### src/rtl/uart_frame_ctrl_pkg.sv
// Shared definitions for the UART frame sequencer: state encoding,
// default sync word and the inter-byte timeout calculation.
package uart_frame_ctrl_pkg;

    typedef enum logic [2:0] {
        ST_IDLE    = 3'd0,
        ST_HDR     = 3'd1,
        ST_DATA    = 3'd2,
        ST_CSUM_HI = 3'd3,
        ST_CSUM_LO = 3'd4
    } state_t;

    localparam logic [15:0] DEFAULT_HEADER = 16'hAA55;

    // Gap limit in clock cycles; one byte time is 10 bit times on the line.
    // Computed in 64 bits because the intermediate product exceeds 2^31.
    function automatic int to_cycles(input int timeout_bytes, input int clk_freq,
                                     input int baud_rate);
        longint prod;
        prod = longint'(timeout_bytes) * 64'sd10 * longint'(clk_freq);
        return int'(prod / longint'(baud_rate));
    endfunction

endpackage

### src/rtl/uart_frame_ctrl_gap_timer.sv
// Inter-byte gap timer: counts idle cycles while a frame is in progress
// and pulses expired on the cycle the limit is reached without a new byte.
module uart_frame_ctrl_gap_timer #(
    parameter int TO_CYCLES = 34722
) (
    input  logic clk,
    input  logic rst,
    input  logic enable,
    input  logic clear,
    output logic expired
);

    localparam int CW = $clog2(TO_CYCLES + 1);

    logic [CW-1:0] cnt;

    // A byte in the same cycle as the limit suppresses the expiry.
    assign expired = enable && !clear && (cnt == CW'(TO_CYCLES - 1));

    // Gap counter: held at zero outside a frame, restarted by every byte.
    always_ff @(posedge clk or posedge rst) begin
        if (rst) begin
            cnt <= '0;
        end else if (!enable || clear || expired) begin
            cnt <= '0;
        end else begin
            cnt <= cnt + CW'(1);
        end
    end

endmodule

### src/rtl/uart_frame_ctrl.sv
// Frame sequencer behind the byte-level UART receiver: hunts for the sync
// word, collects payload and checksum, and publishes the payload with status.
module uart_frame_ctrl
    import uart_frame_ctrl_pkg::*;
#(
    parameter int          CLK_FREQ      = 100_000_000,
    parameter int          BAUD_RATE     = 115_200,
    parameter logic [15:0] HEADER        = DEFAULT_HEADER,
    parameter int          PAYLOAD_BYTES = 16,
    parameter int          TIMEOUT_BYTES = 4
) (
    input  logic                       clk,
    input  logic                       rst,
    input  logic                       rx_valid,
    input  logic [7:0]                 rx_data,
    input  logic                       rx_frame_err,
    output logic                       frame_valid,
    output logic [8*PAYLOAD_BYTES-1:0] frame_data,
    output logic                       frame_ok,
    output logic                       err_timeout,
    output logic                       err_framing,
    output logic                       busy
);

    localparam int TO_CYCLES = to_cycles(TIMEOUT_BYTES, CLK_FREQ, BAUD_RATE);
    localparam int PW        = 8 * PAYLOAD_BYTES;
    localparam int CNT_W     = $clog2(PAYLOAD_BYTES + 1);
    localparam logic [CNT_W-1:0] LAST_BYTE = CNT_W'(PAYLOAD_BYTES - 1);

    state_t           state;
    logic [CNT_W-1:0] byte_cnt;
    logic [PW-1:0]    payload;
    logic [15:0]      sum;
    logic [7:0]       csum_hi;
    logic             expired;

    assign busy = (state != ST_IDLE);

    uart_frame_ctrl_gap_timer #(
        .TO_CYCLES (TO_CYCLES)
    ) u_gap_timer (
        .clk     (clk),
        .rst     (rst),
        .enable  (busy),
        .clear   (rx_valid),
        .expired (expired)
    );

    // Frame FSM with payload shift register, checksum accumulator and
    // registered status pulses; a line error outranks a byte, a byte
    // outranks a timeout.
    always_ff @(posedge clk or posedge rst) begin
        if (rst) begin
            state       <= ST_IDLE;
            byte_cnt    <= '0;
            payload     <= '0;
            sum         <= '0;
            csum_hi     <= '0;
            frame_valid <= 1'b0;
            frame_data  <= '0;
            frame_ok    <= 1'b0;
            err_timeout <= 1'b0;
            err_framing <= 1'b0;
        end else begin
            frame_valid <= 1'b0;
            err_timeout <= 1'b0;
            err_framing <= 1'b0;
            if (rx_frame_err) begin
                // Corrupt byte is dropped; only an in-progress frame reports it.
                if (state != ST_IDLE) begin
                    err_framing <= 1'b1;
                    state       <= ST_IDLE;
                end
            end else if (rx_valid) begin
                case (state)
                    ST_IDLE: begin
                        if (rx_data == HEADER[15:8]) state <= ST_HDR;
                    end
                    ST_HDR: begin
                        if (rx_data == HEADER[7:0]) begin
                            state    <= ST_DATA;
                            byte_cnt <= '0;
                            sum      <= '0;
                        end else if (rx_data != HEADER[15:8]) begin
                            state <= ST_IDLE;
                        end
                    end
                    ST_DATA: begin
                        payload  <= {payload[PW-9:0], rx_data};
                        sum      <= sum + {8'h00, rx_data};
                        byte_cnt <= byte_cnt + CNT_W'(1);
                        if (byte_cnt == LAST_BYTE) state <= ST_CSUM_HI;
                    end
                    ST_CSUM_HI: begin
                        csum_hi <= rx_data;
                        state   <= ST_CSUM_LO;
                    end
                    ST_CSUM_LO: begin
                        state       <= ST_IDLE;
                        frame_valid <= 1'b1;
                        frame_data  <= payload;
                        frame_ok    <= ({csum_hi, rx_data} == sum);
                    end
                    default: state <= ST_IDLE;
                endcase
            end else if (expired) begin
                err_timeout <= 1'b1;
                state       <= ST_IDLE;
            end
        end
    end

endmodule
### config.mk
export PLATFORM = asap7
export DESIGN_NAME = uart_frame_ctrl
export DESIGN_NICKNAME = d
export VERILOG_FILES = /design/src/rtl/uart_frame_ctrl_pkg.sv /design/src/rtl/uart_frame_ctrl_gap_timer.sv /design/src/rtl/uart_frame_ctrl.sv
export SDC_FILE = /design/constraint.sdc
export NUM_CORES = 1
export LEC_CHECK = 0
export BUFFER_PORTS_ARGS = -buffer_cell BUFx3_ASAP7_75t_R
export CORE_ASPECT_RATIO = 1.25
export CORE_UTILIZATION = 54
export CORNER = BC
export DETAILED_ROUTE_END_ITERATION = 8
export GPL_ROUTABILITY_DRIVEN = 1
export GPL_TIMING_DRIVEN = 0
export PLACE_DENSITY = 0.78
export SLEW_MARGIN = 40
export SYNTH_ARGS = -nofsm -noshare
export SYNTH_HDL_FRONTEND = slang
export SYNTH_SLANG_ARGS = --single-unit
### constraint.sdc
# times in ps, capacitances in fF
create_clock -name clk -period 665 [get_ports clk]
set_clock_uncertainty 20 [all_clocks]
set_input_delay 133 -clock clk [delete_from_list [all_inputs] [get_ports clk]]
set_output_delay 133 -clock clk [all_outputs]
set_load 5 [all_outputs]
==> reports/results.ini, run 1 <==
[power]
clkPwrFrac_pct=29.5
ir_drop_v=0.00288
p_seq_share_pct=42.6
p_per_area_mw_per_mm2=7100
power_frac_comb_pct=27.9
p_sw_w=0.000552
power.leakage_nw=126
sw_frac_of_total_pct=31.9
p_int_w=0.00118

[place]
globalplace.congestion=0.552
place_hpwl_um=2920
numPortBuffers=140

[critical_path]
end_kind=output pin
criticalPathCategory=reg2out
worst_path_largest_cell_delay_ps=52
cp_cell_sequence=INVx1 -> OR3x1 -> BUFx2 -> BUFx3
worstPathArrival_ps=194
crit_path_max_fanout=5
slowest_stage=DFFASRHQNx1
start_kind=flop
crit_buf_inv=3
crit_family=buffers and inverters
reg2reg_slack_ps=381
crit_required_ps=512

[floorplanning]
floorplan.initialDensity_pct=54.6
dieArea_sq_um=462
ios=145
die_h_um=23.8
die_x_um=19.4
core_sq_um=376
num_rows=80

[timing]
setup_viol=0
period_needed_ps=347
holdWs_ps=20.7
worst_pin_slew_ps=124
fmax_mhz=2890
max_slew_margin_pct=61.4
slew_violations=0
fin_crit_sh_pct=52.1
finalHoldViolCount=0
rsz0062_at_grt=false
tns_ps=0

[status]
status=finished, final reports clean

[global_routing]
grt_overflow=0
grt_max_degree=68
grtUsageTotal_pct=10.2
grt_pass1_vias=12100
grt_pass1_wl_um=6270

[cells_and_area]
fillCellCount=1926
drive_gt1_share_pct=26.3
antenna_cells=0
nets=1786
synthToLayoutAreaGrowth_pct=18.9

[clock_network]
cts_tree=built
clockRootBuffer=BUFx8
ctsResizeCount=0
clock_latency_ps=67
cts_buffers=16
clk_pin_slew_ps=16
clockBufferDepth=3
postCtsSetupBuffers=0
cts-htree-levels=1
postCtsHoldBufs=0
numClockSinks=308

[route]
drc=0
wl_um=3880
dr.pass1.iters=4
wl_per_cell_um=2.00
via_per_inst=6.78
dr_total_vias=13200
antenna_left=0
drt_iter0_markers=285

[flow_run]
drv_cap=0

[logic_synthesis]
syn_inst=1304
synth-seq-area-share_pct=57.0
ys_ff_latch=308
syn_area_sq_um=205
yosysWarnings=1
ys_types=35
syn_avg_cell_area_sq_um=0.157

[min_path]
hold_class=reg2reg

## worst reg2reg max path: cells and delay by family, from the launching register on
kind / cells / stage delay (ps)
buffers and inverters: 3 / 56
adders and majority gates: 2 / 43
DFF: 1 / 57
and+or+nand+nor: 2 / 55
AOI/OAI and AO/OA: 3 / 36
## state kept, by name, indices dropped and copies added, names as in the netlist
register and cells:
byte_cnt 5, csum_hi 8, err_framing 1, err_timeout 1
frame_data 128, frame_ok 1, frame_valid 1, payload 128
state 3, sum 16, u_gap_timer.cnt 16
## power groups by stage
| stage | Combinational, W | Sequential, W | Clock (W) |
|---|---|---|---|
| after floorplan | 0.000357 | 0.000754 | 0 |
| after global placement | 0.000476 | 0.000762 | 0 |
| after CTS | 0.000485 | 0.000737 | 0.000515 |
| after detailed placement | 0.000483 | 0.000751 | 0 |
| final | 0.000482 | 0.000736 | 0.000510 |
| after global routing | 0.000503 | 0.000740 | 0.000532 |
## logic make-up (layout without fill, tap and decap cells)
group / Yosys count / in the layout / synth area share, %
DFF: 308 / 308 / 57.0
other: 1 / 308 / 0.0213
xor gates and xnor gates: 22 / 22 / 1.72
adders and majority gates: 7 / 7 / 0.484
and+or+nand+nor: 373 / 373 / 16.2
AOI/OAI and AO/OA: 336 / 336 / 17.9
buffers and inverters: 257 / 429 / 6.69
## layout by cell type, fill, tap and decap left out, drive strengths merged, types with 2 or more instances in the layout
| cell type | count |
|---|---|
| DFFASRHQN | 308 |
| TIEHI | 308 |
| BUF | 252 |
| INV | 176 |
| NAND2 | 169 |
| OA21 | 152 |
| AND3 | 141 |
| AOI21 | 123 |
| AO21 | 29 |
| OAI21 | 15 |
| OR3 | 13 |
| XNOR2 | 12 |
| XOR2 | 10 |
| OR2 | 10 |
| AND2 | 9 |
| AND4 | 9 |
| OR4 | 8 |
| OA211 | 6 |
| MAJ | 6 |
| NOR2 | 6 |
| AND5 | 4 |
| OR5 | 3 |
| AOI211 | 3 |
| OAI22 | 2 |
| AO22 | 2 |
## worst paths after layout
check	from	end	depth (start not counted)
min in group asynchronous	rst	frame_data[86]$_DFFE_PP0P_	2
setup reg to reg	sum[1]$_DFFE_PP0P_	sum[13]$_DFFE_PP0P_	10
hold / removal	payload[122]$_DFFE_PP0P_	payload[122]$_DFFE_PP0P_	1
setup / recovery	state[1]$_DFFE_PP0P_	busy	4
max in group asynchronous	rst	sum[14]$_DFFE_PP0P_	4
hold reg to reg	payload[122]$_DFFE_PP0P_	payload[122]$_DFFE_PP0P_	1
## final cells by class
| class | instances | area, sq um | share of cell area [%] |
|---|---|---|---|
| sequential | 308 | 117 | 47.9 |
| multi-input combinational | 738 | 74.4 | 30.6 |
| timing repair buffer | 144 | 13.5 | 5.55 |
| tie | 308 | 13.5 | 5.53 |
| inverter | 172 | 7.60 | 3.12 |
| clock buffer | 23 | 6.30 | 2.59 |
| buffer | 85 | 6.20 | 2.54 |
| tap | 160 | 4.67 | 1.92 |
| clock inverter | 5 | 0.656 | 0.269 |
## cells in the mapped netlist, drive strengths merged
master     number  area share (%)
TIEHI           1           0.021
NOR2            6            0.26
XOR2           10            0.78
OR3            13            0.57
OR4             8            0.40
AO21           29             1.2
AO22            2            0.13
AOI21         123             7.0
AND3          141             6.0
XNOR2          12            0.94
MAJ             6            0.38
NAND2         169             7.2
OR2            10            0.47
AOI22           1           0.071
OA222           1           0.085
NOR3            1           0.078
OR5             3            0.17
AOI221          1            0.10
INV           172             3.7
FA              1            0.10
OA22            1           0.071
OA211           6            0.34
OAI21          15            0.85
AND5            4            0.23
OA21          152             7.6
OAI22           2            0.14
AND4            9            0.46
DFFASRHQN     308              57
BUF            85             3.0
AND2            9            0.38
AOI211          3            0.26
## metrics by stage
stage | power [W] | std cells | instance area, sq um | util (%) | worst slack [ps]
2_1_floorplan | 0.00111 | 1611 | 218 | - | 222
3_3_place_gp | 0.00124 | 1911 | 235 | 62.6 | 128
3_5_place_dp | 0.00123 | 1915 | 237 | 63.0 | 294
4_1_cts | 0.00174 | 1943 | 244 | 64.9 | 319
5_1_grt | 0.00178 | 1943 | 244 | 64.9 | 314
6_report | 0.00173 | 1943 | 244 | 64.9 | 318
## layer usage
layer	vias up	global-route usage [%]	routed length (um)
M3	746	22.3	2040
M1	4862	-	-
M5	0	1.64	92
M2	7469	24.2	1370
M4	91	1.89	375
M6	0	0	0
M7	-	0	0
No activity file was read; power rests on OpenSTA's default activity.
==> run 2, diff against run 1 <==
==> constraint.sdc (replaced) <==
# times in ps, capacitances in fF
create_clock -name clk -period 280 [get_ports clk]
set_clock_uncertainty 20 [all_clocks]
set_input_delay 56 -clock clk [delete_from_list [all_inputs] [get_ports clk]]
set_output_delay 56 -clock clk [all_outputs]
set_load 5 [all_outputs]
==> run 2 against run 1 <==
Effect of this change:
- the run now ends with negative setup slack unresolved
- clock power grew 130%
- sequential power grew 140%
- worst setup slack lost 340 ps
==> reports/results.ini, run 2 (synthesized netlist as in run 1, its figures left out) <==
[status]
status=complete, but fails checks
violations=negative setup slack

[timing]
setup_viol=89
slew_violations=0
max_slew_margin_pct=19.3
worst_pin_slew_ps=258
finalHoldViolCount=0
rsz0062_at_grt=false
fin_crit_sh_pct=108
fmax_mhz=3300
period_needed_ps=303
worst_slack_ps=-23.3

[clock_network]
clock_latency_ps=66
cts-htree-levels=1
cts_buffers=16
clockBufferDepth=3
cts_tree=built
clk_pin_slew_ps=13
numClockSinks=308
clockRootBuffer=BUFx8

[global_routing]
grt_overflow=0
grt_pass1_wl_um=6230
grt_pass1_vias=12300
grt_max_degree=110
grtUsageTotal_pct=10.2

[cells_and_area]
nets=1806
fillCellCount=1925
finalNonFillerCells=1963
drive_gt1_share_pct=27.1
top_regs=frame_data: 128 flops, payload: 128 flops
layout_common_cells=DFFASRHQNx1 (308), TIEHIx1 (308), INVx1 (171)
final_area_sq_um=245
synthToLayoutAreaGrowth_pct=19.7
antenna_cells=0

[floorplanning]
ios=145
num_rows=80
die_h_um=23.8
core_sq_um=376
floorplan.initialDensity_pct=54.6
dieArea_sq_um=462
die_x_um=19.4

[place]
placed_cell_area_sq_um=237
globalplace.congestion=0.556
dp_slack_ps=-9.08
placed_cells=1914
place_hpwl_um=2880
numPortBuffers=140

[min_path]
hold_class=in2reg

[power]
power.total_w=0.00410
power.leakage_nw=127
p_per_area_mw_per_mm2=16700
ir_drop_v=0.00582

[route]
via_per_inst=6.77
wl_um=3860
drt_iter0_markers=228
antenna_left=0
dr_total_vias=13300
drc=0
wl_per_cell_um=1.97
dr.pass1.iters=4

[critical_path]
crit_path_max_fanout=109
end_kind=async pin
criticalPathCategory=in2async
worstPathArrival_ps=366
crit_required_ps=343
start_kind=input pin

[flow_run]
drv_cap=0

[run 2: timing repair]
item | CTS | global route
setup buffers | 0 | 2
endpoints found under the setup margin | 0 | 1
endpoints found under the hold margin | 48 | 5
hold buffers | 15 | 3
gates resized for setup | 0 | 1
[run 2: final timing paths]
kind                                               from                       endpoint  slack [ps]  depth (start not counted)
hold / removal                               rx_data[1]         csum_hi[1]$_DFFE_PP0P_           3                          3
hold reg to reg                payload[123]$_DFFE_PP0P_       payload[123]$_DFFE_PP0P_          21                          1
setup reg to reg           u_gap_timer.cnt[2]$_DFF_PP0_  u_gap_timer.cnt[15]$_DFF_PP0_           5                          7
max in group clk           u_gap_timer.cnt[2]$_DFF_PP0_  u_gap_timer.cnt[15]$_DFF_PP0_           5                          7
setup / recovery                                    rst        payload[23]$_DFFE_PP0P_         -23                          9
min in group asynchronous                           rst     frame_data[93]$_DFFE_PP0P_          15                          5
[run 2: worst max-delay path, stage by stage]
cell and delay (ps):
BUFx2 11, BUFx2 13, BUFx3 12, BUFx2 21, INVx11 12, BUFx16f 23
BUFx16f 39, BUFx24 28, BUFx24 19
[run 2: routing by layer]
metal | vias to the layer above | share of wire (%) | routed length [um] | global-route usage (%)
M1 | 4902 | - | - | -
M2 | 7615 | 36 | 1380 | 23.6
M3 | 685 | 53 | 2070 | 22.7
M4 | 93 | 8.8 | 341 | 1.69
M5 | 0 | 2.1 | 80 | 1.68
M6 | 0 | 0 | 0 | 0
M7 | - | 0 | 0 | 0
[run 2: final cells by class]
cell class | count | area (sq um) | area share [%]
Tie cell | 308 | 13.5 | 5.49
Buffer | 85 | 6.24 | 2.54
Inverter | 172 | 7.67 | 3.13
Tap cell | 160 | 4.67 | 1.90
Multi-Input combinational cell | 738 | 74.4 | 30.3
Timing Repair Buffer | 164 | 15.3 | 6.22
Clock inverter | 2 | 0.452 | 0.184
Clock buffer | 26 | 6.30 | 2.57
Sequential cell | 308 | 117 | 47.6
[run 2: power by group]
part           internal, W  switching [W]  leakage [nW]
Sequential         0.00164       0.000108          37.2
Clock             0.000627       0.000558          6.36
Combinational     0.000524       0.000639          83.3
[run 2: through the flow]
stage | util, % | hold WS [ps] | TNS [ps]
5_1_grt | 65.3 | 0.00558 | 0
3_5_place_dp | 63.0 | 21.2 | -35.0
6_report | 65.3 | 2.96 | -1527
3_3_place_gp | 62.7 | 20.7 | -15245
4_1_cts | 65.1 | 0.167 | 0
2_1_floorplan | - | 19.6 | 0
==> run 3, diff against run 2 <==
--- a/config.mk
+++ b/config.mk
@@ -5,6 +5,7 @@
 export SDC_FILE = /design/constraint.sdc
 export NUM_CORES = 1
 export LEC_CHECK = 0
+export ABC_AREA = 1
 export BUFFER_PORTS_ARGS = -buffer_cell BUFx3_ASAP7_75t_R
 export CORE_ASPECT_RATIO = 1.25
 export CORE_UTILIZATION = 54
==> run 3 against run 2 <==
Effect of this change:
- the flow now finishes without violations
- sequential share of layout area down 1.6 points
- cell count up 5.1%
- worst setup slack better by 47 ps
- combinational power rose to 2.7 times the previous value
- total power up 80%
- design area up 3.5%
- synthesized cell count up 7.7%
- core utilization down 0.78 points
- hold slack better by 0.29 ps
- clock-buffer cell count down 5
==> reports/results.ini, run 3 <==
[clock_network]
clk_pin_slew_ps=14
ctsResizeCount=0
postCtsSetupBuffers=0
numClockSinks=308
cts_buffers=16
clock_latency_ps=67
cts_tree=built
clockBufferDepth=3
cts-htree-levels=1
clockRootBuffer=BUFx8

[route]
wl_per_cell_um=2.00
dr_total_vias=13700
drc=0
via_per_inst=6.66
wl_um=4120
drt_iter0_markers=307
dr.pass1.iters=3
antenna_left=0

[floorplanning]
dieArea_sq_um=481
die_h_um=24.3
num_rows=82
core_sq_um=393
ios=145
die_x_um=19.8
floorplan.initialDensity_pct=54.5

[critical_path]
worstPathArrival_ps=180
start_kind=flop
crit_family=flip-flops
cp.depth=3
regToRegStartpoint=sum[1]$_DFFE_PP0P_
crit_buf_inv=1
reg2reg_slack_ps=39
crit_path_max_fanout=5
criticalPathCategory=reg2out
slowest_stage=DFFASRHQNx1
cp_cell_sequence=AND2x2 -> NAND2x2 -> BUFx3
end_kind=output pin
crit_required_ps=204
rr_worst_depth=10
worst_path_largest_cell_delay_ps=50
timing.rr.end=sum[12]$_DFFE_PP0P_

[timing]
fmax_mhz=3900
fin_crit_sh_pct=91.5
finalHoldViolCount=0
setup_viol=0
worst_pin_slew_ps=194
tns_ps=0
worst_slack_ps=23.8
period_needed_ps=256
slew_violations=0
rsz0062_at_grt=false
max_slew_margin_pct=39.4
holdWs_ps=3.24

[logic_synthesis]
syn_inst=1404
synth_comb_area_leader=compound AO/OA/AOI/OAI gates
syn_avg_cell_area_sq_um=0.153
synth_compound_area_share_pct=21.9
synthXorXnorAreaFrac_pct=1.59
synth_adder_area_share_pct=0.0953
synthSimpleGateAreaFrac_pct=14.4
yosysWarnings=1
synthTopCellsByCount=DFFASRHQNx1 (308), AO21x1 (278), NOR2x1 (202)
synth_area_leaders=DFFASRHQNx1 (54%), AO21x1 (11%), NOR2x1 (8.2%), OAI21x1 (7.7%), INVx1 (3.8%)
synth-seq-area-share_pct=54.5
async_flop_share_pct=100
synth_top_area_cell=DFFASRHQNx1
syn_area_sq_um=214
synth_top_area_share_pct=54.5
ys_types=37
ys_ff_latch=308
synth_ff_type=DFFASRHQNx1
synth_most_common_cell=DFFASRHQNx1

[power]
ir_drop_v=0.0104
power.leakage_nw=108
sw_frac_of_total_pct=40.3
p_seq_share_pct=42.1
p_sw_w=0.00296
power.total_w=0.00736
clkPwrFrac_pct=16.0
p_per_area_mw_per_mm2=29000
p_int_w=0.00439
power_frac_comb_pct=41.9

[flow_run]
drv_cap=0

[global_routing]
grt_max_degree=106
grt_pass1_wl_um=6610
grt_pass1_vias=12800
grtUsageTotal_pct=10.4
grt_overflow=0

[min_path]
min_from=rx_frame_err
whs_endpoint=err_timeout$_DFF_PP0_
min_path_cells=4
hold_class=in2reg

[place]
globalplace.congestion=0.557
place_hpwl_um=3120
dp_slack_ps=17.6
numPortBuffers=138

[cells_and_area]
nets=1903
drive_gt1_share_pct=18.7
top_regs=frame_data: 128 flops, payload: 128 flops
layout_common_cells=DFFASRHQNx1 (308), TIEHIx1 (308), AO21x1 (278)
synthToLayoutAreaGrowth_pct=18.4
antenna_cells=0

[status]
status=finished, final reports clean

[run 3: changes by cell type in the layout (fill, tap and decap cells not counted), moves of 14 or more]
cell     delta
AND3x1    -121
AO21x1    +249
AOI21x1   -101
BUFx2      -28
BUFx3      +16
INVx1      +14
NAND2x1   -133
NOR2x1    +196
OA21x2    -148
OAI21x1   +127
[run 3: stage by stage]
| stage | utilization, % | std cells | instance area [sq um] |
|---|---|---|---|
| 2_1_floorplan | - | 1711 | 228 |
| 3_3_place_gp | 62.2 | 2013 | 245 |
| 3_5_place_dp | 62.5 | 2016 | 246 |
| 4_1_cts | 64.5 | 2063 | 254 |
| 5_1_grt | 64.5 | 2063 | 254 |
| 6_report | 64.5 | 2063 | 254 |
[run 3: repair_timing]
action | 4_1_cts | 5_1_grt
hold buffers | 20 | 0
hold endpoints to repair | 84 | 0
setup endpoints to repair | 0 | 0
[run 3: logic make-up (layout without fill, tap and decap cells)]
group                      count (synthesis)  after routing
adders and majority gates                  1              1
AOI/OAI and AO/OA                        467            467
and+or+nand+nor                          323            323
xor gates and xnor gates                  21             21
buffers and inverters                    283            471
DFF                                      308            308
other                                      1            308
[run 3: layer usage]
metal / track usage [%] / vias up / wire, um
M1: - / 5132 / -
M2: 24.3 / 7772 / 1420
M3: 23.1 / 752 / 2200
M4: 1.86 / 88 / 413
M5: 1.61 / 0 / 82
M6: 0 / 0 / 0
M7: 0 / - / 0
[run 3: worst max path at each step]
stage	start	endpoint	slack, ps
floorplan	rst	byte_cnt[0]$_DFFE_PP0P_	14
global placement	rst	frame_data[68]$_DFFE_PP0P_	-74
detailed placement	rx_data[0]	sum[12]$_DFFE_PP0P_	18
CTS	state[0]$_DFFE_PP0P_	busy	22
global route	state[2]$_DFFE_PP0P_	busy	17
finish	state[0]$_DFFE_PP0P_	busy	24
[run 3: power by group through the flow]
stage	Combinational, W	Sequential, W	Clock, W
floorplan	0.00245	0.00304	0
global placement	0.00303	0.00314	0
detailed placement	0.00308	0.00314	0
CTS	0.00309	0.00310	0.00119
global route	0.00321	0.00314	0.00123
finish	0.00308	0.00310	0.00118
[run 3: final cells by class]
type | count | area, sq um
buffer | 87 | 7.29
clock buffer | 21 | 5.89
clock inverter | 6 | 0.744
fill | 2027 | 140
inverter | 196 | 8.97
multi-input combinational | 812 | 81.4
sequential | 308 | 117
tap | 164 | 4.78
tie | 308 | 13.5
timing repair buffer | 161 | 14.5
[run 3: worst min-delay path, delay by kind of cell]
family,cells,cell delay (ps)
buffers and inverters,3,32
and+or+nand+nor,1,12
